This run uses the ASAP7 PDK with modified .lib files. The gates' delay, capacitance and power values were changed, so the results differ from those of the original ASAP7. The other PDK files (.lef, .gds, wire RC) are unchanged.

File: src/rtl/upsample_2x.sv
// upsample_2x: nearest-neighbour 2x upsampler; buffers one channel-interleaved line
// and replays it twice, each pixel's channel group emitted twice per pass.
module upsample_2x #(
    parameter int DATA_WIDTH  = 8,
    parameter int CHANNEL_NUM = 3,
    parameter int STRING_LEN  = 4
) (
    input  logic                  clk,
    input  logic                  reset,
    input  logic                  valid_i,
    input  logic [DATA_WIDTH-1:0] data_i,
    input  logic                  sop_i,
    input  logic                  eop_i,
    input  logic                  sof_i,
    input  logic                  eof_i,
    output logic                  ready_o,
    output logic [DATA_WIDTH-1:0] data_o,
    output logic                  data_valid_o,
    output logic                  sop_o,
    output logic                  eop_o,
    output logic                  sof_o,
    output logic                  eof_o
);
    localparam int N  = CHANNEL_NUM * STRING_LEN;
    localparam int AW = N > 1 ? $clog2(N) : 1;
    localparam int PW = STRING_LEN > 1 ? $clog2(STRING_LEN) : 1;
    localparam int CW = CHANNEL_NUM > 1 ? $clog2(CHANNEL_NUM) : 1;

    typedef enum logic [1:0] {FILL, EMIT0, EMIT1} state_t;
    state_t state, state_nx;

    logic [DATA_WIDTH-1:0] mem [N];
    logic [AW-1:0] wr_cnt, wr_addr, rd_addr;
    logic [PW-1:0] p;
    logic [CW-1:0] c;
    logic r, sof_flag, eof_flag;
    logic accept, resync, line_done, emit, c_last, first, last;
    logic unused_eop;

    // line length is defined purely by the sample count
    assign unused_eop = eop_i;
    assign ready_o    = state == FILL && !reset;
    assign accept     = valid_i && ready_o;
    assign resync     = sop_i && wr_cnt != '0;
    assign wr_addr    = resync ? '0 : wr_cnt;
    assign line_done  = accept && !resync && wr_cnt == AW'(N - 1);
    assign emit       = state != FILL;
    assign c_last     = c == CW'(CHANNEL_NUM - 1);
    assign first      = c == '0 && !r && p == '0;
    assign last       = c_last && r && p == PW'(STRING_LEN - 1);
    assign rd_addr    = AW'(p) * AW'(CHANNEL_NUM) + AW'(c);

    always_comb begin
        state_nx = state;
        if (state == FILL && line_done)
            state_nx = EMIT0;
        else if (state == EMIT0 && last)
            state_nx = EMIT1;
        else if (state == EMIT1 && last)
            state_nx = FILL;
    end

    always_ff @(posedge clk or posedge reset)
        if (reset)
            state <= FILL;
        else
            state <= state_nx;

    always_ff @(posedge clk or posedge reset) begin
        if (reset) begin
            wr_cnt   <= '0;
            sof_flag <= 1'b0;
            eof_flag <= 1'b0;
            p        <= '0;
            r        <= 1'b0;
            c        <= '0;
        end else begin
            if (accept) begin
                wr_cnt   <= resync ? AW'(1) : line_done ? '0 : wr_cnt + 1'b1;
                sof_flag <= (resync ? 1'b0 : sof_flag) | sof_i;
                eof_flag <= eof_flag | eof_i;
            end
            if (state == EMIT1 && last) begin
                sof_flag <= 1'b0;
                eof_flag <= 1'b0;
            end
            // channel innermost, then repeat, then pixel
            if (emit) begin
                c <= c_last ? '0 : c + 1'b1;
                r <= r ^ c_last;
                if (c_last && r)
                    p <= last ? '0 : p + 1'b1;
            end
        end
    end

    always_ff @(posedge clk or posedge reset) begin
        if (reset) begin
            data_o       <= '0;
            data_valid_o <= 1'b0;
            sop_o        <= 1'b0;
            eop_o        <= 1'b0;
            sof_o        <= 1'b0;
            eof_o        <= 1'b0;
        end else begin
            data_o       <= emit ? mem[rd_addr] : '0;
            data_valid_o <= emit;
            sop_o        <= emit && first;
            eop_o        <= emit && last;
            sof_o        <= state == EMIT0 && first && sof_flag;
            eof_o        <= state == EMIT1 && last && eof_flag;
        end
    end

    always_ff @(posedge clk)
        if (accept)
            mem[wr_addr] <= data_i;
endmodule

File: config.mk
export PLATFORM = asap7
export DESIGN_NAME = upsample_2x
export DESIGN_NICKNAME = d
export VERILOG_FILES = /design/src/rtl/upsample_2x.sv
export SDC_FILE = /design/constraint.sdc
export NUM_CORES = 1
export LEC_CHECK = 0
export CAP_MARGIN = 20
export CORE_AREA = 2 2 14.5 14.7
export CORNER = TC
export DETAILED_ROUTE_END_ITERATION = 10
export DIE_AREA = 0 0 16.5 16.7
export DONT_BUFFER_PORTS = 1
export HOLD_SLACK_MARGIN = 15.0
export PLACE_DENSITY = 0.81
export SLEW_MARGIN = 40
export SYNTH_ARGS = -nofsm -noshare
export SYNTH_HDL_FRONTEND = slang
export SYNTH_SLANG_ARGS = --single-unit
export TC_NLDM_LIB_FILES = /design/modified/asap7sc7p5t_AO_RVT_TT_nldm_211120.lib /design/modified/asap7sc7p5t_INVBUF_RVT_TT_nldm_220122.lib /design/modified/asap7sc7p5t_OA_RVT_TT_nldm_211120.lib /design/modified/asap7sc7p5t_SIMPLE_RVT_TT_nldm_211120.lib /design/modified/asap7sc7p5t_SEQ_RVT_TT_nldm_220123.lib
File: constraint.sdc
# times in ps, capacitances in fF
create_clock -name clk -period 570 [get_ports clk]
set_input_delay 85.5 -clock clk [delete_from_list [all_inputs] [get_ports clk]]
set_output_delay 85.5 -clock clk [all_outputs]
set_load 1 [all_outputs]
File: asap7_excerpts/config.mk
# From asap7/config.mk (excerpt)
# The design's config.mk overrides what is set with ?=.
export DONT_USE_CELLS          = *x1p*_ASAP7* *xp*_ASAP7*
export DONT_USE_CELLS          += SDF* ICG*
export IO_PLACER_H             ?= M4
export IO_PLACER_V             ?= M5
export PLACE_DENSITY ?= 0.60
export MIN_ROUTING_LAYER       ?= M2
export MIN_CLK_ROUTING_LAYER   ?= M4
export MAX_ROUTING_LAYER       ?= M7
File: asap7_excerpts/tech.lef
# From asap7/lef/asap7_tech_1x_201209.lef (excerpt)
LAYER M1
  TYPE ROUTING ;
  DIRECTION VERTICAL ;
  PITCH 0.036 ;
  WIDTH 0.018 ;
END M1
LAYER M2
  TYPE ROUTING ;
  DIRECTION HORIZONTAL ;
  WIDTH 0.018 ;
  PITCH 0.045 0.036 ;
END M2
LAYER M3
  TYPE ROUTING ;
  DIRECTION VERTICAL ;
  PITCH 0.036 ;
  WIDTH 0.018 ;
END M3
LAYER M4
  TYPE ROUTING ;
  DIRECTION HORIZONTAL ;
  PITCH 0.048 ;
  WIDTH 0.024 ;
END M4
LAYER M5
  TYPE ROUTING ;
  DIRECTION VERTICAL ;
  PITCH 0.048 ;
  WIDTH 0.024 ;
END M5
LAYER M6
  TYPE ROUTING ;
  DIRECTION HORIZONTAL ;
  PITCH 0.064 ;
  WIDTH 0.032 ;
END M6
LAYER M7
  TYPE ROUTING ;
  DIRECTION VERTICAL ;
  PITCH 0.064 ;
  WIDTH 0.032 ;
  TYPE ROUTING ;
  DIRECTION VERTICAL ;
END M7
# From asap7/lef/asap7sc7p5t_28_R_1x_220121a.lef (excerpt)
SITE asap7sc7p5t
  CLASS CORE ;
  SIZE 0.054 BY 0.270 ;
END asap7sc7p5t
File: asap7_excerpts/setRC.tcl
# From asap7/setRC.tcl (excerpt)
# Resistance in kohm and capacitance in fF, per um of wire. Final timing uses extracted values instead.
set_layer_rc -layer M2 -resistance 4.62311E-02 -capacitance 1.84542E-01
set_layer_rc -layer M3 -resistance 3.63251E-02 -capacitance 1.53955E-01
set_layer_rc -layer M4 -resistance 2.03083E-02 -capacitance 1.89434E-01
set_layer_rc -layer M5 -resistance 1.93005E-02 -capacitance 1.71593E-01
set_layer_rc -layer M6 -resistance 1.18619E-02 -capacitance 1.76146E-01
set_layer_rc -layer M7 -resistance 1.25311E-02 -capacitance 1.47030E-01
set_wire_rc -signal -resistance 3.23151E-02 -capacitance 1.73323E-01
set_wire_rc -clock -resistance 5.13971E-02 -capacitance 1.44549E-01
File: asap7_excerpts/modified/cells.lib
/* Modified .lib (not the original ASAP7 values) */
/* An excerpt, not the whole library; the values are the modified ones that the flow read. Cells:
   for some kinds of gate, the type with the most total area after synthesis of the first run. It
   also covers part of the worst setup path after layout of the first run. Delay tables are given
   for some arcs of that path, cut to the rows and columns near its slews and loads. Of an arc's
   conditions, only those that set its delay on the path are kept. Further tables are examples, with
   their first few index points only. Units and nominal conditions, the same in each file, are given
   once. Other cells, attributes and tables are omitted. */
/* /design/modified/asap7sc7p5t_AO_RVT_TT_nldm_211120.lib (modified) */
library (asap7sc7p5t_AO_RVT_TT_nldm_211120) {
  delay_model : table_lookup;
  capacitive_load_unit (1,ff);
  leakage_power_unit : "1pW";
  time_unit : "1ps";
  voltage_unit : "1V";
  input_threshold_pct_fall : 50;
  input_threshold_pct_rise : 50;
  nom_voltage : 0.7;
  output_threshold_pct_fall : 50;
  output_threshold_pct_rise : 50;
  slew_lower_threshold_pct_fall : 10;
  slew_lower_threshold_pct_rise : 10;
  slew_upper_threshold_pct_fall : 90;
  slew_upper_threshold_pct_rise : 90;
  lu_table_template (delay_template_7x7_x1) {
    variable_1 : input_net_transition;
    variable_2 : total_output_net_capacitance;
  }
  power_lut_template (power_template_7x7_x1) {
    variable_1 : input_transition_time;
    variable_2 : total_output_net_capacitance;
  }
  cell (AO21x1_ASAP7_75t_R) {
    area : 0.08748;
    leakage_power () {
      value : 78.8665;
    }
    pin (Y) {
      direction : output;
      function : "(A1 * A2) + (B)";
      timing () {
        related_pin : "A1";
        timing_sense : positive_unate;
        timing_type : combinational;
        cell_rise (delay_template_7x7_x1) {
          index_1 ("5, 10");
          index_2 ("0.72, 1.44");
          values ( \
            "30.9644, 37.042", \
            "33.0219, 39.0965" \
          );
        }
      }
      internal_power () {
        related_pin : "B";
        when : "(!A1 * !A2)";
        rise_power (power_template_7x7_x1) {
          index_1 ("5, 10");
          index_2 ("0.72, 1.44, 2.88");
          values ( \
            "0.190015, 0.197637, 0.203877", \
            "0.182195, 0.189386, 0.195855" \
          );
        }
      }
    }
    pin (A1) {
      direction : input;
      capacitance : 0.494862;
    }
    pin (A2) {
      direction : input;
      capacitance : 0.507318;
    }
    pin (B) {
      direction : input;
      capacitance : 0.507956;
    }
  }
}
/* /design/modified/asap7sc7p5t_INVBUF_RVT_TT_nldm_220122.lib (modified) */
library (asap7sc7p5t_INVBUF_RVT_TT_nldm_211120) {
  lu_table_template (delay_template_7x7_x1) {
    variable_1 : input_net_transition;
    variable_2 : total_output_net_capacitance;
  }
  cell (BUFx2_ASAP7_75t_R) {
    area : 0.0729;
    leakage_power () {
      value : 169.168;
    }
    pin (Y) {
      direction : output;
      function : "A";
    }
    pin (A) {
      direction : input;
      capacitance : 0.395366;
    }
  }
  cell (BUFx6f_ASAP7_75t_R) {
    area : 0.1458;
    pin (Y) {
      direction : output;
      function : "A";
      timing () {
        related_pin : "A";
        timing_sense : positive_unate;
        timing_type : combinational;
        cell_fall (delay_template_7x7_x1) {
          index_1 ("40, 80");
          index_2 ("2.88, 5.76, 11.52");
          values ( \
            "45.8198, 49.7319, 56.2817", \
            "59.7719, 64.0303, 70.8535" \
          );
        }
      }
    }
    pin (A) {
      direction : input;
      capacitance : 0.890124;
    }
  }
  cell (INVx1_ASAP7_75t_R) {
    area : 0.04374;
    leakage_power () {
      value : 54.2283;
    }
    pin (Y) {
      direction : output;
      function : "!A";
    }
    pin (A) {
      direction : input;
      capacitance : 0.539337;
    }
  }
  cell (INVx5_ASAP7_75t_R) {
    area : 0.10206;
    pin (Y) {
      direction : output;
      function : "!A";
      timing () {
        related_pin : "A";
        timing_sense : negative_unate;
        timing_type : combinational;
        cell_fall (delay_template_7x7_x1) {
          index_1 ("20, 40, 80");
          index_2 ("2.88, 5.76");
          values ( \
            "11.9688, 15.8334", \
            "15.5972, 21.0063", \
            "20.1475, 27.5823" \
          );
        }
      }
    }
    pin (A) {
      direction : input;
      capacitance : 2.52952;
    }
  }
}
/* /design/modified/asap7sc7p5t_OA_RVT_TT_nldm_211120.lib (modified) */
library (asap7sc7p5t_OA_RVT_TT_nldm_211120) {
  lu_table_template (delay_template_7x7_x1) {
    variable_1 : input_net_transition;
    variable_2 : total_output_net_capacitance;
  }
  cell (OA21x2_ASAP7_75t_R) {
    area : 0.10206;
    leakage_power () {
      value : 161.818;
    }
    pin (Y) {
      direction : output;
      function : "(A1 * B) + (A2 * B)";
      timing () {
        related_pin : "B";
        timing_sense : positive_unate;
        timing_type : combinational;
        when : "(A1 * !A2)";
        cell_rise (delay_template_7x7_x1) {
          index_1 ("20, 40, 80");
          index_2 ("1.44, 2.88");
          values ( \
            "45.166, 51.7355", \
            "52.4384, 59.0877", \
            "63.3529, 70.1832" \
          );
        }
      }
    }
    pin (A1) {
      direction : input;
      capacitance : 0.482575;
    }
    pin (A2) {
      direction : input;
      capacitance : 0.508855;
    }
    pin (B) {
      direction : input;
      capacitance : 0.498209;
    }
  }
}
/* /design/modified/asap7sc7p5t_SIMPLE_RVT_TT_nldm_211120.lib (modified) */
library (asap7sc7p5t_SIMPLE_RVT_TT_nldm_211120) {
  lu_table_template (delay_template_7x7_x1) {
    variable_1 : input_net_transition;
    variable_2 : total_output_net_capacitance;
  }
  power_lut_template (power_template_7x7_x1) {
    variable_1 : input_transition_time;
    variable_2 : total_output_net_capacitance;
  }
  cell (AND2x2_ASAP7_75t_R) {
    area : 0.08748;
    leakage_power () {
      value : 133.31;
    }
    pin (Y) {
      direction : output;
      function : "(A * B)";
    }
    pin (A) {
      direction : input;
      capacitance : 0.473659;
    }
    pin (B) {
      direction : input;
      capacitance : 0.515796;
    }
  }
  cell (AND2x4_ASAP7_75t_R) {
    area : 0.1458;
    pin (Y) {
      direction : output;
      function : "(A * B)";
      timing () {
        related_pin : "A";
        timing_sense : positive_unate;
        timing_type : combinational;
        cell_rise (delay_template_7x7_x1) {
          index_1 ("40, 80, 160");
          index_2 ("5.76, 11.52");
          values ( \
            "37.4648, 45.3971", \
            "44.2703, 52.3423", \
            "53.2139, 61.4055" \
          );
        }
      }
    }
    pin (A) {
      direction : input;
      capacitance : 1.00236;
    }
    pin (B) {
      direction : input;
      capacitance : 0.966689;
    }
  }
  cell (MAJx2_ASAP7_75t_R) {
    area : 0.13122;
    leakage_power () {
      value : 131.749;
    }
    pin (Y) {
      direction : output;
      function : "(A * B) + (A * C) + (B * C)";
      timing () {
        related_pin : "A";
        timing_sense : positive_unate;
        timing_type : combinational;
        cell_rise (delay_template_7x7_x1) {
          index_1 ("5, 10, 20");
          index_2 ("1.44, 2.88, 5.76");
          values ( \
            "30.093, 35.4329, 44.4996", \
            "32.1414, 37.4707, 46.537", \
            "36.6333, 41.9418, 51.007" \
          );
        }
      }
    }
    pin (A) {
      direction : input;
      capacitance : 0.603594;
    }
    pin (B) {
      direction : input;
      capacitance : 1.13899;
    }
    pin (C) {
      direction : input;
      capacitance : 0.9686;
    }
  }
  cell (NAND2x1_ASAP7_75t_R) {
    area : 0.08748;
    leakage_power () {
      value : 74.8131;
    }
    pin (Y) {
      direction : output;
      function : "(!A) + (!B)";
      timing () {
        related_pin : "B";
        timing_sense : negative_unate;
        timing_type : combinational;
        cell_rise (delay_template_7x7_x1) {
          index_1 ("20, 40, 80");
          index_2 ("0.72, 1.44");
          values ( \
            "15.9701, 20.1359", \
            "21.3311, 27.0148", \
            "28.9832, 36.8358" \
          );
        }
      }
    }
    pin (A) {
      direction : input;
      capacitance : 0.980281;
    }
    pin (B) {
      direction : input;
      capacitance : 0.980428;
    }
  }
  cell (NOR2x1_ASAP7_75t_R) {
    area : 0.08748;
    leakage_power () {
      value : 68.9328;
    }
    pin (Y) {
      direction : output;
      function : "(!A * !B)";
      timing () {
        related_pin : "A";
        timing_sense : negative_unate;
        timing_type : combinational;
        cell_rise (delay_template_7x7_x1) {
          index_1 ("5, 10");
          index_2 ("0.72, 1.44, 2.88");
          values ( \
            "11.3003, 14.7164, 21.4461", \
            "13.1311, 16.5741, 23.3388" \
          );
        }
      }
      internal_power () {
        related_pin : "B";
        rise_power (power_template_7x7_x1) {
          index_1 ("5, 10, 20");
          index_2 ("0.72, 1.44, 2.88");
          values ( \
            "0.248608, 0.253481, 0.256982", \
            "0.240727, 0.248224, 0.250303", \
            "0.235315, 0.23931, 0.243748" \
          );
        }
      }
    }
    pin (A) {
      direction : input;
      capacitance : 0.741006;
    }
    pin (B) {
      direction : input;
      capacitance : 0.752713;
    }
  }
  cell (OR3x1_ASAP7_75t_R) {
    area : 0.08748;
    leakage_power () {
      value : 81.9928;
    }
    pin (Y) {
      direction : output;
      function : "(A) + (B) + (C)";
    }
    pin (A) {
      direction : input;
      capacitance : 0.479122;
    }
    pin (B) {
      direction : input;
      capacitance : 0.44798;
    }
    pin (C) {
      direction : input;
      capacitance : 0.448212;
    }
  }
  cell (OR3x2_ASAP7_75t_R) {
    area : 0.10206;
    pin (Y) {
      direction : output;
      function : "(A) + (B) + (C)";
      timing () {
        related_pin : "C";
        timing_sense : positive_unate;
        timing_type : combinational;
        cell_fall (delay_template_7x7_x1) {
          index_1 ("10, 20, 40, 80");
          index_2 ("2.88, 5.76");
          values ( \
            "56.8547, 66.1548", \
            "59.7117, 69.0588", \
            "65.1836, 74.5086", \
            "73.9067, 83.5326" \
          );
        }
      }
    }
    pin (A) {
      direction : input;
      capacitance : 0.479083;
    }
    pin (B) {
      direction : input;
      capacitance : 0.446401;
    }
    pin (C) {
      direction : input;
      capacitance : 0.470181;
    }
  }
  cell (TIEHIx1_ASAP7_75t_R) {
    area : 0.04374;
    leakage_power () {
      value : 0.990821;
    }
    pin (H) {
      direction : output;
      function : "1";
    }
  }
  cell (XNOR2x2_ASAP7_75t_R) {
    area : 0.16038;
    leakage_power () {
      value : 151.384;
    }
    pin (Y) {
      direction : output;
      function : "(A * B) + (!A * !B)";
      timing () {
        related_pin : "A";
        timing_sense : positive_unate;
        timing_type : combinational;
        when : "B";
        cell_rise (delay_template_7x7_x1) {
          index_1 ("5, 10");
          index_2 ("1.44, 2.88");
          values ( \
            "38.6553, 45.1789", \
            "40.6934, 47.2162" \
          );
        }
      }
    }
    pin (A) {
      direction : input;
      capacitance : 0.807304;
    }
    pin (B) {
      direction : input;
      capacitance : 0.780489;
    }
  }
}
/* /design/modified/asap7sc7p5t_SEQ_RVT_TT_nldm_220123.lib (modified) */
library (asap7sc7p5t_SEQ_RVT_TT_nldm_220123) {
  lu_table_template (delay_template_7x7) {
    variable_1 : input_net_transition;
    variable_2 : total_output_net_capacitance;
  }
  power_lut_template (passive_power_template_7x1) {
    variable_1 : input_transition_time;
  }
  cell (DFFASRHQNx1_ASAP7_75t_R) {
    area : 0.37908;
    pin (QN) {
      direction : output;
      function : "IQN";
      timing () {
        related_pin : "CLK";
        timing_sense : non_unate;
        timing_type : rising_edge;
        cell_rise (delay_template_7x7) {
          index_1 ("20, 40");
          index_2 ("1.44, 2.88");
          values ( \
            "85.5799, 97.4305", \
            "93.3128, 105.179" \
          );
        }
      }
    }
    pin (CLK) {
      direction : input;
      capacitance : 0.50456;
    }
    pin (D) {
      direction : input;
      capacitance : 0.61223;
    }
    pin (RESETN) {
      direction : input;
      capacitance : 0.806371;
    }
    pin (SETN) {
      direction : input;
      capacitance : 1.1766;
    }
    ff (IQN,IQNN) {
      clear : "!SETN";
      clocked_on : "CLK";
      next_state : "!D";
      preset : "!RESETN";
    }
  }
  cell (DFFHQNx1_ASAP7_75t_R) {
    area : 0.2916;
    leakage_power () {
      value : 176.897;
    }
    pin (QN) {
      direction : output;
      function : "IQN";
    }
    pin (CLK) {
      direction : input;
      capacitance : 0.517462;
      internal_power () {
        when : "(!D * !QN)";
        fall_power (passive_power_template_7x1) {
          index_1 ("5, 10, 20");
          values ( \
            "0.614006, 0.610333, 0.604021" \
          );
        }
      }
    }
    pin (D) {
      direction : input;
      capacitance : 0.609116;
    }
    ff (IQN,IQNN) {
      clocked_on : "CLK";
      next_state : "!D";
    }
  }
}
# results with the modified .lib
* Yosys cells after proc, flatten, opt, wreduce, memory -nomap -nowiden
Memory sizes are Yosys's and may differ from the RTL's.
Cells that the tools add are included.
** Storage, ports and cells
- Register bits after elaboration :: 26
- Memories :: 1
- Output and inout port bits :: 14
- RAM bits :: 96
- Word-level logic and storage cells :: 71
- Input port bits :: 15
** Cells by class
- Muxes and demuxes :: 16
- Equality and inequality tests :: 5
- Reductions and logical operators :: 28
- Bitwise operators :: 3
- $mul :: 1
- $add $sub $neg :: 4
** Memories
- mem :: words 12, bits a word 8, rd ports 1, clocked after memory_dff 0, write ports 1, line 32 : logic [DATA_WIDTH-1:0] mem [N];
** Operators with widths (count)
- 1-bit logical AND :: 17
- 4-bit 2-to-1 mux :: 3
- 2-bit 2-to-1 mux :: 5
- 8-bit 2-to-1 mux :: 1
- 1-bit 2-to-1 mux :: 7
- 2-bit == test (second input constant) :: 3
- 2-bit logical NOT :: 3
- 2-bit by 1-bit adder with 2-bit output (second input constant) :: 2
- 4-bit by 1-bit adder with 4-bit output (second input constant) :: 1
- 4-bit by 2-bit adder with 4-bit output :: 1
- 4-bit == test (second input constant) :: 1
- 2-bit by 2-bit multiplier with 4-bit output (second input constant) :: 1
- 2-bit nonzero test :: 2
- 4-bit nonzero test :: 1
- 1-bit logical NOT :: 3
- 3-bit nonzero test :: 1
- 2-bit by 1-bit == test with 1-bit output (second input constant) :: 1
- 1-bit bitwise OR :: 2
- 2-bit AND reduction :: 1
- 1-bit XOR :: 1

* Logic depth before layout (Yosys ltp)
Gate-level depths: netlist of the first run.
- Depth after elaboration :: 7
- Gate-level depth with buffers :: 9
- Gate-level depth less buffers :: 7

* Worst setup path after synthesis of the first run
No wires, ideal clock.
- Path kind :: in2reg
- Start point :: input reset
- End point :: memory mem[2][0]
- Data required time :: 540.1 ps
- Data arrival time :: 536.0 ps
- Library setup time :: 29.9 ps
- Cell stages on the path :: 7
- Path slack :: 4.1 ps
- Buffers on the path :: 2
- Cell sequence :: INVx1 > AND3x1 > OA21x2 > AND4x1 > BUFx2 > BUFx2 > AO21x1
** Between the ends
- Longest elaborated chain between the ends :: 5
** RTL lines
- from (decl) :: line 9 : input logic reset,
- 1-bit logical NOT (no line)
- 1-bit logical AND :: line 42 : assign ready_o = state == FILL && !reset;
- 1-bit logical AND :: line 43 : assign accept = valid_i && ready_o;
- 1-bit 2-to-1 mux :: line 116 : if (accept)
- 1-bit 2-to-1 mux (not written as such) :: line 117 : mem[wr_addr] <= data_i;
- to (decl) :: line 32
Every way passes these cells.

* Worst setup path in the final report of the first run
- Start point :: register state[1]
- End point :: memory mem[1][3]
** Between the ends
- Longest elaborated chain between the ends :: 5
** RTL lines
- from (decl) :: line 30 : state_t state, state_nx;
- from (signal assigned) :: line 67 : state <= state_nx;
- 2-bit logical NOT :: line 42
- 1-bit logical AND :: line 42
- 1-bit logical AND :: line 43
- 1-bit 2-to-1 mux :: line 116
- 1-bit 2-to-1 mux (not written as such) :: line 117
Every way passes these cells.

* Use of the excerpt's cells after synthesis of the first run
** Cells by type
- DFFHQNx1 :: count 96, total area 27.994 um2
- DFFASRHQNx1 :: count 26, total area 9.856 um2
- AO21x1 :: count 101, total area 8.835 um2
- NOR2x1 :: count 82, total area 7.173 um2
- OA21x2 :: count 41, total area 4.184 um2
- OR3x1 :: count 46, total area 4.024 um2
- BUFx2 :: count 47, total area 3.426 um2
- NAND2x1 :: count 36, total area 3.149 um2
- AND2x2 :: count 26, total area 2.274 um2
- INVx1 :: count 33, total area 1.443 um2
- XNOR2x2 :: count 6, total area 0.962 um2
- MAJx2 :: count 6, total area 0.787 um2
- AND2x4 :: count 1, total area 0.146 um2
- BUFx6f :: count 1, total area 0.146 um2
- INVx5 :: count 1, total area 0.102 um2
- OR3x2 :: count 1, total area 0.102 um2
- TIEHIx1 :: count 1, total area 0.044 um2
- other types (16) :: count 98, total area 11.635 um2
- all cells :: count 649, total area 86.284 um2

* Worst setup path after layout of the first run, arc by arc
Extracted parasitics: loads include the wires, and delays are computed at the effective capacitance, not at the whole load.
** Start of the path
- Path kind :: reg2reg
- Clock arrival at the launching flip-flop :: 138.9 ps
** Arc by arc
- DFFASRHQNx1 :: arc CLK to QN, edges rise to rise, input wire delay 0.0 ps, input transition 27.6 ps, output load 2.39 fF, cell delay 96.2 ps, output arrival 235.1 ps
- AND2x4 :: arc A to Y, edges rise to rise, input wire delay 0.3 ps, input transition 49.2 ps, output load 6.35 fF, cell delay 39.2 ps, output arrival 274.6 ps
- INVx5 :: arc A to Y, edges rise to fall, input wire delay 1.4 ps, input transition 26.1 ps, output load 5.07 fF, cell delay 16.0 ps, output arrival 292.0 ps
- OR3x2 :: arc C to Y, edges fall to fall, input wire delay 0.1 ps, input transition 18.7 ps, output load 5.17 fF, cell delay 66.5 ps, output arrival 358.6 ps
- OR4x1 :: arc D to Y, edges fall to fall, input wire delay 0.7 ps, input transition 40.1 ps, output load 3.81 fF, cell delay 80.5 ps, output arrival 439.8 ps
- OR3x2 :: arc C to Y, edges fall to fall, input wire delay 0.2 ps, input transition 52.8 ps, output load 4.83 fF, cell delay 73.7 ps, output arrival 513.7 ps
- BUFx6f :: arc A to Y, edges fall to fall, input wire delay 1.2 ps, input transition 40.8 ps, output load 6.60 fF, cell delay 50.5 ps, output arrival 565.4 ps
- BUFx4f :: arc A to Y, edges fall to fall, input wire delay 1.4 ps, input transition 23.4 ps, output load 5.87 fF, cell delay 45.1 ps, output arrival 611.9 ps
- NAND2x1 :: arc B to Y, edges fall to rise, input wire delay 1.0 ps, input transition 25.7 ps, output load 0.72 fF, cell delay 17.5 ps, output arrival 630.4 ps
- OA21x2 :: arc B to Y, edges rise to rise, input wire delay 0.1 ps, input transition 27.0 ps, output load 0.86 fF, cell delay 45.1 ps, output arrival 675.6 ps
** At the end point
- Data arrival time :: 675.6 ps
- Data required time :: 687.7 ps
- Path slack :: 12.0 ps

# results with the modified .lib
==> results_dict.tcl, run 1 <==
set metrics [dict create \
    multi_input_area_um2 42.33 \
    drc_errors 0 \
    rsz0062_at_grt "false" \
    wl_per_cell_um 2.196 \
    grt-ovfl-total 0 \
    dr_total_vias 5966 \
    hpwlAfterDp_mm 1.191 \
    p_per_area_nw_per_um2 6092 \
    worstSkewPairLatency_ps 141 \
    grt_pass1_wl_mm 2.718 \
    ys_seq_area_share_pct 43.87 \
    die_y_um 16.70 \
    relSlewSlack_pct 47.91 \
    ir_drop_mv 2.006 \
    total_leakage_power_nw 78.54 \
    async_flop_share_pct 21.31 \
    syn_avg_cell_area_um2 0.1329 \
    cp.arrival_ps 676 \
    yosys_warnings 1 \
    synthesis.area_um2 86.28 \
    grt_max_degree 28 \
    clock.fmax_mhz 1792 \
    crit_buf_inv 3 \
    dp_cells 730 \
    grt_usage_pct 7.717 \
    cts_buffer_depth 2 \
    fin_cells 780 \
    setup_viol 0 \
    r2r_slack_ps 12 \
    tritoncts "built" \
    whs_ps 20.06 \
    critPathSlowestCell "DFFASRHQNx1" \
    fin_skew_ps 9.422 \
    nNetsFinal 690 \
    layout_min_cycle_time_ps 558.0 \
    tightest_slew_ps 166.7 \
    cp_cell_sequence "AND2x4 -> INVx5 -> OR3x2 -> OR4x1 -> OR3x2 -> BUFx6f -> BUFx4f -> NAND2x1 -> OA21x2" \
    ys_ff_latch 122 \
    status "finished, final reports clean" \
    die_w_um 16.50 \
    path_clk_slew_ps 28 \
    coreArea_um2 154.3 \
    root_buffer "BUFx4" \
    postCtsSetupBuffers 0 \
    initial_core_util_pct 55.94 \
    numCtsBuffers 17 \
    place_congestion 0.5803 \
    drt-total-wl_mm 1.713 \
    row_count 46 \
    synth_flop_cell "DFFHQNx1" \
    drtPass1Iterations 4 \
    critical_path_class "flip-flop to flip-flop" \
    cap_violations 0 \
    crit_fanout 8 \
    dieArea_um2 275.6 \
    cp-start-kind "flip-flop" \
    critPathCaptureType "flip-flop" \
    required_ps 688 \
    synth_area_leaders "DFFHQNx1 32%, DFFASRHQNx1 11%, AO21x1 10%, NOR2x1 8.3%, OA21x2 4.8%" \
    diodes 0 \
    ff_latch_area_um2 37.85 \
    total_power_w 0.0005882 \
    io_buffers 0 \
    drt_iter0_markers 196 \
    slew_violations 0 \
    cp_common_cell "OR3x2" \
    tns_ps 0 \
    ant_nets 0 \
    cts_max_level 4 \
    final_layout_size_suffix_gt1_share_pct 25.00 \
    yosysTopAreaCellShare_pct 32.44 \
    ys_types 33 \
    clock-sinks 122 \
    min_period_over_period_pct 97.89 \
    final_util_pct 62.59 \
    min_path_type "input port to asynchronous set/reset pin" \
    fillers 691 \
    synth_top_area_cell "DFFHQNx1" \
    synthCells 649 \
    crit_path_max_incr_delay_ps 96 \
    path_delay_family "simple AND/OR/NAND/NOR gates" \
    syn_to_final_growth_pct 11.90 \
    vias_per_cell 7.649 \
    hold_viol_final 0 \
    grt_pass1_vias 5403 \
    io_pins 29 \
]
tightest hold or removal path: cells and delay by family:
| family | cells | cell delay (ps) |
|---|---|---|
| buffers and inverters | 4 | 124 |
final cells by class:
| type | instances | area share [%] |
|---|---|---|
| clock buffers | 17 | 3.488 |
| multi-input cells | 435 | 43.84 |
| repair buffers | 39 | 4.470 |
| well taps | 92 | 2.779 |
| inverters | 34 | 1.601 |
| flip-flops and latches | 122 | 39.20 |
| clock inverters | 15 | 3.443 |
| tie cells | 26 | 1.178 |
Yosys cell counts (2+ instances only):
| master | instances |
|---|---|
| AND2x2 | 26 |
| AND3x1 | 10 |
| AND4x1 | 4 |
| AND5x1 | 3 |
| AO21x1 | 101 |
| AO221x1 | 5 |
| AO22x1 | 10 |
| AO32x1 | 22 |
| AOI221x1 | 3 |
| BUFx2 | 47 |
| BUFx3 | 8 |
| DFFASRHQNx1 | 26 |
| DFFHQNx1 | 96 |
| INVx1 | 33 |
| MAJx2 | 6 |
| NAND2x1 | 36 |
| NOR2x1 | 82 |
| OA211x2 | 16 |
| OA21x2 | 41 |
| OAI21x1 | 6 |
| OR3x1 | 46 |
| OR4x1 | 5 |
| XNOR2x2 | 6 |
| XOR2x2 | 2 |
stage by stage:
| stage | worst slack [ps] | cell area (um^2) |
|---|---|---|
| floorplan | 4.145 | 87.38 |
| global placement | 47.04 | 87.71 |
| detailed placement | 11.13 | 88.44 |
| CTS | 3.133 | 96.30 |
| global route | 3.459 | 96.55 |
| finish | 12.05 | 96.55 |
where the power goes:
part	internal, W	switching [W]
Combinational	0.0000215	0.0000144
Sequential	0.000251	0.00000416
Clock	0.000171	0.000126
Total	0.000443	0.000145
path summary, 6_finish.rpt:
check	from	cells past startpoint	endpoint
max	state[1]$_DFFE_PP0P_	9	mem[1][3]$_DFFE_PP_
max reg2reg	state[1]$_DFFE_PP0P_	9	mem[1][3]$_DFFE_PP_
max in group asynchronous	reset	4	data_o[3]$_DFF_PP0_
min in group clk	data_i[6]	2	mem[11][6]$_DFFE_PP_
min	reset	4	eof_flag$_DFFE_PP0P_
min reg2reg	eof_flag$_DFFE_PP0P_	1	eof_o$_DFF_PP0_
what timing repair did:
item	4_1_cts	5_1_grt
gates resized for setup	0	2
endpoints found under the hold margin	129	0
hold buffers	16	0
setup endpoints to repair	0	3
state kept, by name (all words and copies together), names as in the netlist:
signal and flops:
mem 96, data_o 8, wr_cnt 4, c 2, p 2, state 2
data_valid_o 1, eof_flag 1, eof_o 1, eop_o 1, r 1, sof_flag 1
sof_o 1, sop_o 1
cell usage in the layout, fill, tap and decap left out, drive strengths merged, types with 4 or more instances in the layout:
cell type | synthesis | final
OR4 | 5 | 5
DFFASRHQN | 26 | 26
OR3 | 47 | 47
AO21 | 101 | 101
AND3 | 10 | 10
OA211 | 16 | 16
INV | 34 | 41
AO22 | 10 | 10
OAI21 | 6 | 6
NAND2 | 36 | 36
CKINVDC | 0 | 8
NOR2 | 82 | 82
AO32 | 22 | 22
XNOR2 | 6 | 6
BUF | 57 | 56
DFFHQN | 96 | 96
MAJ | 6 | 6
OA21 | 41 | 41
AO221 | 5 | 5
AND4 | 4 | 4
AND2 | 27 | 27
TIEHI | 1 | 26
cells by family after synthesis:
group | count (synthesis) | share of synthesized area, %
AO/OA/AOI/OAI | 205 | 24.28
XOR/XNOR | 8 | 1.487
adder cells (fa/ha/maj) | 6 | 0.9125
buffers and inverters | 91 | 7.046
flip-flops | 122 | 43.87
other | 1 | 0.05069
AND/OR/NAND/NOR | 216 | 22.36
routing by layer:
layer	part of all wire, %	routed length [um]	track usage [%]	vias up
M2	35	608	17.38	3231
M7	0	0	0	-
M5	2.3	40	2.137	0
M3	50	865	15.50	410
M6	0	0	0	0
M1	-	-	-	2278
M4	12	198	2.456	47
No activity file was read; power rests on OpenSTA's default activity.
==> run 2: changes to the inputs <==
--- a/config.mk
+++ b/config.mk
@@ -6,13 +6,13 @@
 export NUM_CORES = 1
 export LEC_CHECK = 0
 export CAP_MARGIN = 20
-export CORE_AREA = 2 2 14.5 14.7
+export CORE_AREA = 2 2 19.1 19.3
 export CORNER = TC
 export DETAILED_ROUTE_END_ITERATION = 10
-export DIE_AREA = 0 0 16.5 16.7
+export DIE_AREA = 0 0 21.1 21.3
 export DONT_BUFFER_PORTS = 1
 export HOLD_SLACK_MARGIN = 15.0
-export PLACE_DENSITY = 0.81
+export PLACE_DENSITY = 0.52
 export SLEW_MARGIN = 40
 export SYNTH_ARGS = -nofsm -noshare
 export SYNTH_HDL_FRONTEND = slang
# results with the modified .lib
==> results_dict.tcl, run 2 (synthesis gave the netlist of run 1 again) <==
set metrics [dict create \
    grt_pass1_wl_mm 2.914 \
    layout_min_cycle_time_ps 529.5 \
    critPathCaptureType "flip-flop" \
    largest_reg_flops 96 \
    dieArea_um2 449.4 \
    tns_ps 0 \
    cp.arrival_ps 638 \
    p_per_area_nw_per_um2 5874 \
    critPathSlowestCell "DFFASRHQNx1" \
    drt_iter0_markers 168 \
    final_cell_mix "101 x AO21x1, 96 x DFFHQNx1, 82 x NOR2x1, 46 x OR3x1, 41 x OA21x2" \
    wl_per_cell_um 2.355 \
    numCtsBuffers 17 \
    die_w_um 21.10 \
    min_path_type "input port to flip-flop" \
    io_buffers 0 \
    final_util_pct 32.93 \
    row_count 63 \
    crit_fanout 26 \
    total_leakage_power_nw 77.48 \
    vias_per_cell 7.268 \
    cap_violations 0 \
    final_common_cell "AO21x1" \
    top_register "mem" \
    relSlewSlack_pct 44.72 \
    drc_errors 0 \
    fin_skew_ps 9.053 \
    path_clk_slew_ps 26 \
    worstSkewPairLatency_ps 137 \
    grt_pass1_vias 5230 \
    diodes 0 \
    syn_to_final_growth_pct 10.43 \
    place_congestion 0.5494 \
    nNetsFinal 688 \
    reg_top3 "mem (96), data_o (8), wr_cnt (4)" \
    grt_max_degree 28 \
    whs_ps 22.88 \
    cts_max_level 4 \
    hpwlAfterDp_mm 1.345 \
    die_y_um 21.30 \
    ant_nets 0 \
    clock.fmax_mhz 1889 \
    io_pins 29 \
    grt_usage_pct 5.087 \
    clock-sinks 122 \
    ir_drop_mv 2.204 \
    hold_viol_final 0 \
    critical_path_class "flip-flop to flip-flop" \
    status "finished, final reports clean" \
    fillers 1297 \
    drtPass1Iterations 2 \
    cp-start-kind "flip-flop" \
    initial_core_util_pct 29.82 \
    min_period_over_period_pct 92.90 \
    cp_cell_sequence "BUFx6f -> AND2x2 -> XNOR2x2 -> AO32x1 -> OA211x2 -> NOR2x1" \
    setup_viol 0 \
    tritoncts "built" \
    coreArea_um2 289.3 \
    postCtsSetupBuffers 0 \
    drt-total-wl_mm 1.912 \
    rsz0062_at_grt "false" \
    root_buffer "BUFx4" \
    grt-ovfl-total 0 \
    slew_violations 0 \
    dr_total_vias 5902 \
    tightest_slew_ps 176.9 \
    crit_path_max_incr_delay_ps 106 \
    required_ps 678 \
    cts_buffer_depth 2 \
    final_layout_size_suffix_gt1_share_pct 24.20 \
]
==> run 2: where the power goes <==
part / switching (W) / internal (W) / total, W
Clock: 0.000104 / 0.000164 / 0.000268
Combinational: 0.0000143 / 0.0000211 / 0.0000355
Sequential: 0.00000450 / 0.000251 / 0.000256
Total: 0.000123 / 0.000436 / 0.000560
==> run 2: routing by layer <==
layer  global-route usage, %  vias up  wire length (um)
M7                         0        -                 0
M6                         0        0                 0
M5                     1.196        0                27
M4                     1.426       32               148
M3                     10.12      285               928
M2                     11.93     3311               806
M1                         -     2274                 -
==> run 2: critical path: cells and delay by family, from the launching register on <==
kind,cells,cell delay [ps]
AO/OA/AOI/OAI,2,172
flip-flops,1,106
XOR/XNOR,1,96
buffers and inverters,1,65
AND/OR/NAND/NOR,2,53
==> run 2: path summary, 6_finish.rpt <==
| kind | from | end | slack (ps) | depth (start not counted) |
|---|---|---|---|---|
| max | c[0]$_DFFE_PP0P_ | data_o[7]$_DFF_PP0_ | 40 | 6 |
| min | valid_i | wr_cnt[3]$_DFFE_PP0P_ | 23 | 4 |
| max reg2reg | c[0]$_DFFE_PP0P_ | data_o[7]$_DFF_PP0_ | 40 | 6 |
| min reg2reg | eof_flag$_DFFE_PP0P_ | eof_o$_DFF_PP0_ | 81 | 1 |
| max in group asynchronous | reset | p[0]$_DFFE_PP0P_ | 500 | 4 |
| min in group asynchronous | reset | sof_o$_DFF_PP0_ | 23 | 4 |
==> run 2: what timing repair did <==
| action | CTS | global route |
|---|---|---|
| hold buffers | 16 | 0 |
| hold endpoints to repair | 128 | 0 |
| resized for setup | 0 | 0 |
==> run 2: stage by stage <==
stage | std cells | instance area [um^2] | setup WS, ps | power, W
after floorplan | 674 | 87.38 | 4.145 | 0.0002961
after global routing | 812 | 95.28 | 26.50 | 0.0005746
after detailed placement | 764 | 89.46 | 46.31 | 0.0002955
after global placement | 756 | 88.41 | 46.83 | 0.0002950
final | 812 | 95.28 | 40.48 | 0.0005597
after CTS | 812 | 95.28 | 44.23 | 0.0005641
==> run 2: layout make-up <==
type,instances,area (um^2),share of cell area (%)
multi-input combinational,435,42.31,44.41
clock inverter,13,0.8894,0.9334
clock buffer,19,3.762,3.948
tie,26,1.137,1.194
inverter,34,1.545,1.622
tap,126,3.674,3.856
timing repair buffer,37,4.112,4.315
sequential,122,37.85,39.72
==> run 3: changes to the inputs <==
==> constraint.sdc (replaced) <==
# times in ps, capacitances in fF
create_clock -name clk -period 570 [get_ports clk]
set_input_delay 0 -clock clk [delete_from_list [all_inputs] [get_ports clk]]
set_output_delay 0 -clock clk [all_outputs]
set_load 1 [all_outputs]
# results with the modified .lib
==> results_dict.tcl, run 3 (synthesis gave the netlist of run 1 again) <==
set metrics [dict create \
    status "finished, final reports clean" \
    grt_usage_pct 5.330 \
    hold_viol_final 0 \
    drc_errors 0 \
    ant_nets 0 \
    grt-ovfl-total 0 \
    row_count 63 \
    cp.depth 9 \
    crit_fanout 8 \
    relSlewSlack_pct 46.59 \
    place_area_um2 89.52 \
    tns_ps 0 \
    cp_common_cell "OR3x2" \
    layout_min_cycle_time_ps 547.0 \
    drt_iter0_markers 130 \
    drtPass1Iterations 3 \
    total_leakage_power_nw 85.57 \
    cp.arrival_ps 663 \
    reg2reg_to "mem[1][5]$_DFFE_PP_" \
    r2r_slack_ps 23 \
    crit_buf_inv 3 \
    ir_drop_mv 1.922 \
    top_register "mem" \
    grt_pass1_vias 5654 \
    critPathCaptureType "flip-flop" \
    r2r_start "state[0]$_DFFE_PP0P_" \
    vias_per_cell 7.061 \
    crit_path_max_incr_delay_ps 93 \
    diodes 0 \
    die_w_um 21.10 \
    min_period_over_period_pct 95.97 \
    grt_max_degree 27 \
    numCtsBuffers 17 \
    cp-start-kind "flip-flop" \
    path_delay_family "simple AND/OR/NAND/NOR gates" \
    nNetsFinal 751 \
    worstSkewPairLatency_ps 140 \
    final_cell_mix "101 x AO21x1, 96 x DFFHQNx1, 82 x NOR2x1, 75 x BUFx2, 45 x OR3x1" \
    p_per_area_nw_per_um2 5841 \
    cp-endpoint "mem[1][5]$_DFFE_PP_" \
    path_clk_slew_ps 28 \
    setup_viol 0 \
    required_ps 686 \
    die_y_um 21.30 \
    clock.fmax_mhz 1828 \
    dieArea_um2 449.4 \
    finalInstanceArea_um2 101.6 \
    tritoncts "built" \
    clock-sinks 122 \
    rsz0062_at_grt "false" \
    wl_per_cell_um 2.253 \
    reg_top3 "mem (96), data_o (8), wr_cnt (4)" \
    syn_to_final_growth_pct 17.78 \
    final_util_pct 35.12 \
    place_congestion 0.5397 \
    dp_cells 765 \
    cp_cell_sequence "AND2x4 -> INVx5 -> OR3x2 -> OR4x1 -> OR3x2 -> BUFx6f -> BUFx4f -> NAND2x1 -> OA21x2" \
    slew_violations 0 \
    critical_path_class "flip-flop to flip-flop" \
    fillers 1320 \
    io_buffers 0 \
    multi_input_area_um2 42.33 \
    cp-startpoint "state[0]$_DFFE_PP0P_" \
    initial_core_util_pct 29.82 \
    ff_latch_area_um2 37.85 \
    cap_violations 0 \
    drt-total-wl_mm 1.971 \
    cts_max_level 4 \
    final_layout_size_suffix_gt1_share_pct 31.11 \
    min_path_type "input port to flip-flop" \
    root_buffer "BUFx4" \
    dr_total_vias 6178 \
    cts_buffer_depth 2 \
    holdPathStages 6 \
    fin_cells 875 \
    tightest_slew_ps 170.9 \
    coreArea_um2 289.3 \
    largest_reg_flops 96 \
    reg2reg_depth 9 \
    fin_skew_ps 10.86 \
    critPathSlowestCell "DFFASRHQNx1" \
    grt_pass1_wl_mm 3.060 \
    io_pins 29 \
    hpwlAfterDp_mm 1.332 \
    final_common_cell "AO21x1" \
]
## run 3: power by group
part	total [W]	switching [W]	leakage (nW)	internal, W
combinational	0.0000418	0.0000158	58.1	0.0000259
clock	0.000296	0.000126	8.54	0.000170
sequential	0.000256	0.00000456	18.9	0.000251
total	0.000594	0.000146	85.6	0.000447
## run 3: area by class of cell
| cell class | count | share of cell area, % |
|---|---|---|
| repair buffers | 100 | 8.680 |
| multi-input cells | 435 | 41.65 |
| clock buffers | 17 | 3.314 |
| flip-flops and latches | 122 | 37.25 |
| inverters | 34 | 1.521 |
| clock inverters | 15 | 2.855 |
| well taps | 126 | 3.615 |
| tie cells | 26 | 1.119 |
## run 3: routing by layer
metal | part of all wire [%] | wire, um | vias up | global-route usage [%]
M1 | - | - | 2400 | -
M2 | 41 | 809 | 3450 | 12.42
M3 | 50 | 976 | 302 | 10.82
M4 | 7.7 | 151 | 24 | 1.375
M5 | 1.7 | 34 | 2 | 1.178
M6 | 0 | 0 | 0 | 0
M7 | 0 | 0 | - | 0
## run 3: metrics by stage
| step | hold WS, ps | power, W | setup slack [ps] |
|---|---|---|---|
| after CTS | 17.54 | 0.0005964 | 12.79 |
| after detailed placement | 24.24 | 0.0002954 | 9.466 |
| after floorplan | 21.45 | 0.0002961 | 86.29 |
| after global placement | 23.80 | 0.0002950 | 36.91 |
| final | 32.68 | 0.0005936 | 22.99 |
| after global routing | 27.04 | 0.0006076 | 8.620 |
## run 3: worst min-delay path by stage
stage	startpoint	to	slack (ps)
finish	data_i[4]	mem[10][4]$_DFFE_PP_	33
CTS	sof_i	sof_flag$_DFFE_PP0P_	18
global placement	data_i[0]	mem[10][0]$_DFFE_PP_	24
global route	data_i[5]	mem[10][5]$_DFFE_PP_	27
floorplan	data_i[6]	mem[9][6]$_DFFE_PP_	21
detailed placement	data_i[0]	mem[10][0]$_DFFE_PP_	24
## run 3: worst reg2reg max path: cells and delay by family (launching register included)
kind | cells | stage delay, ps
AOI/OAI and AO/OA | 1 | 44
buffers and inverters | 3 | 114
DFF | 1 | 93
and+or+nand+nor | 5 | 273
## run 3: what timing repair did
| item | in CTS | in global routing |
|---|---|---|
| hold buffers | 75 | 1 |
| hold endpoints to repair | 129 | 1 |
| setup endpoints to repair | 0 | 3 |
| setup buffers | 0 | 0 |
| resized for setup | 0 | 2 |
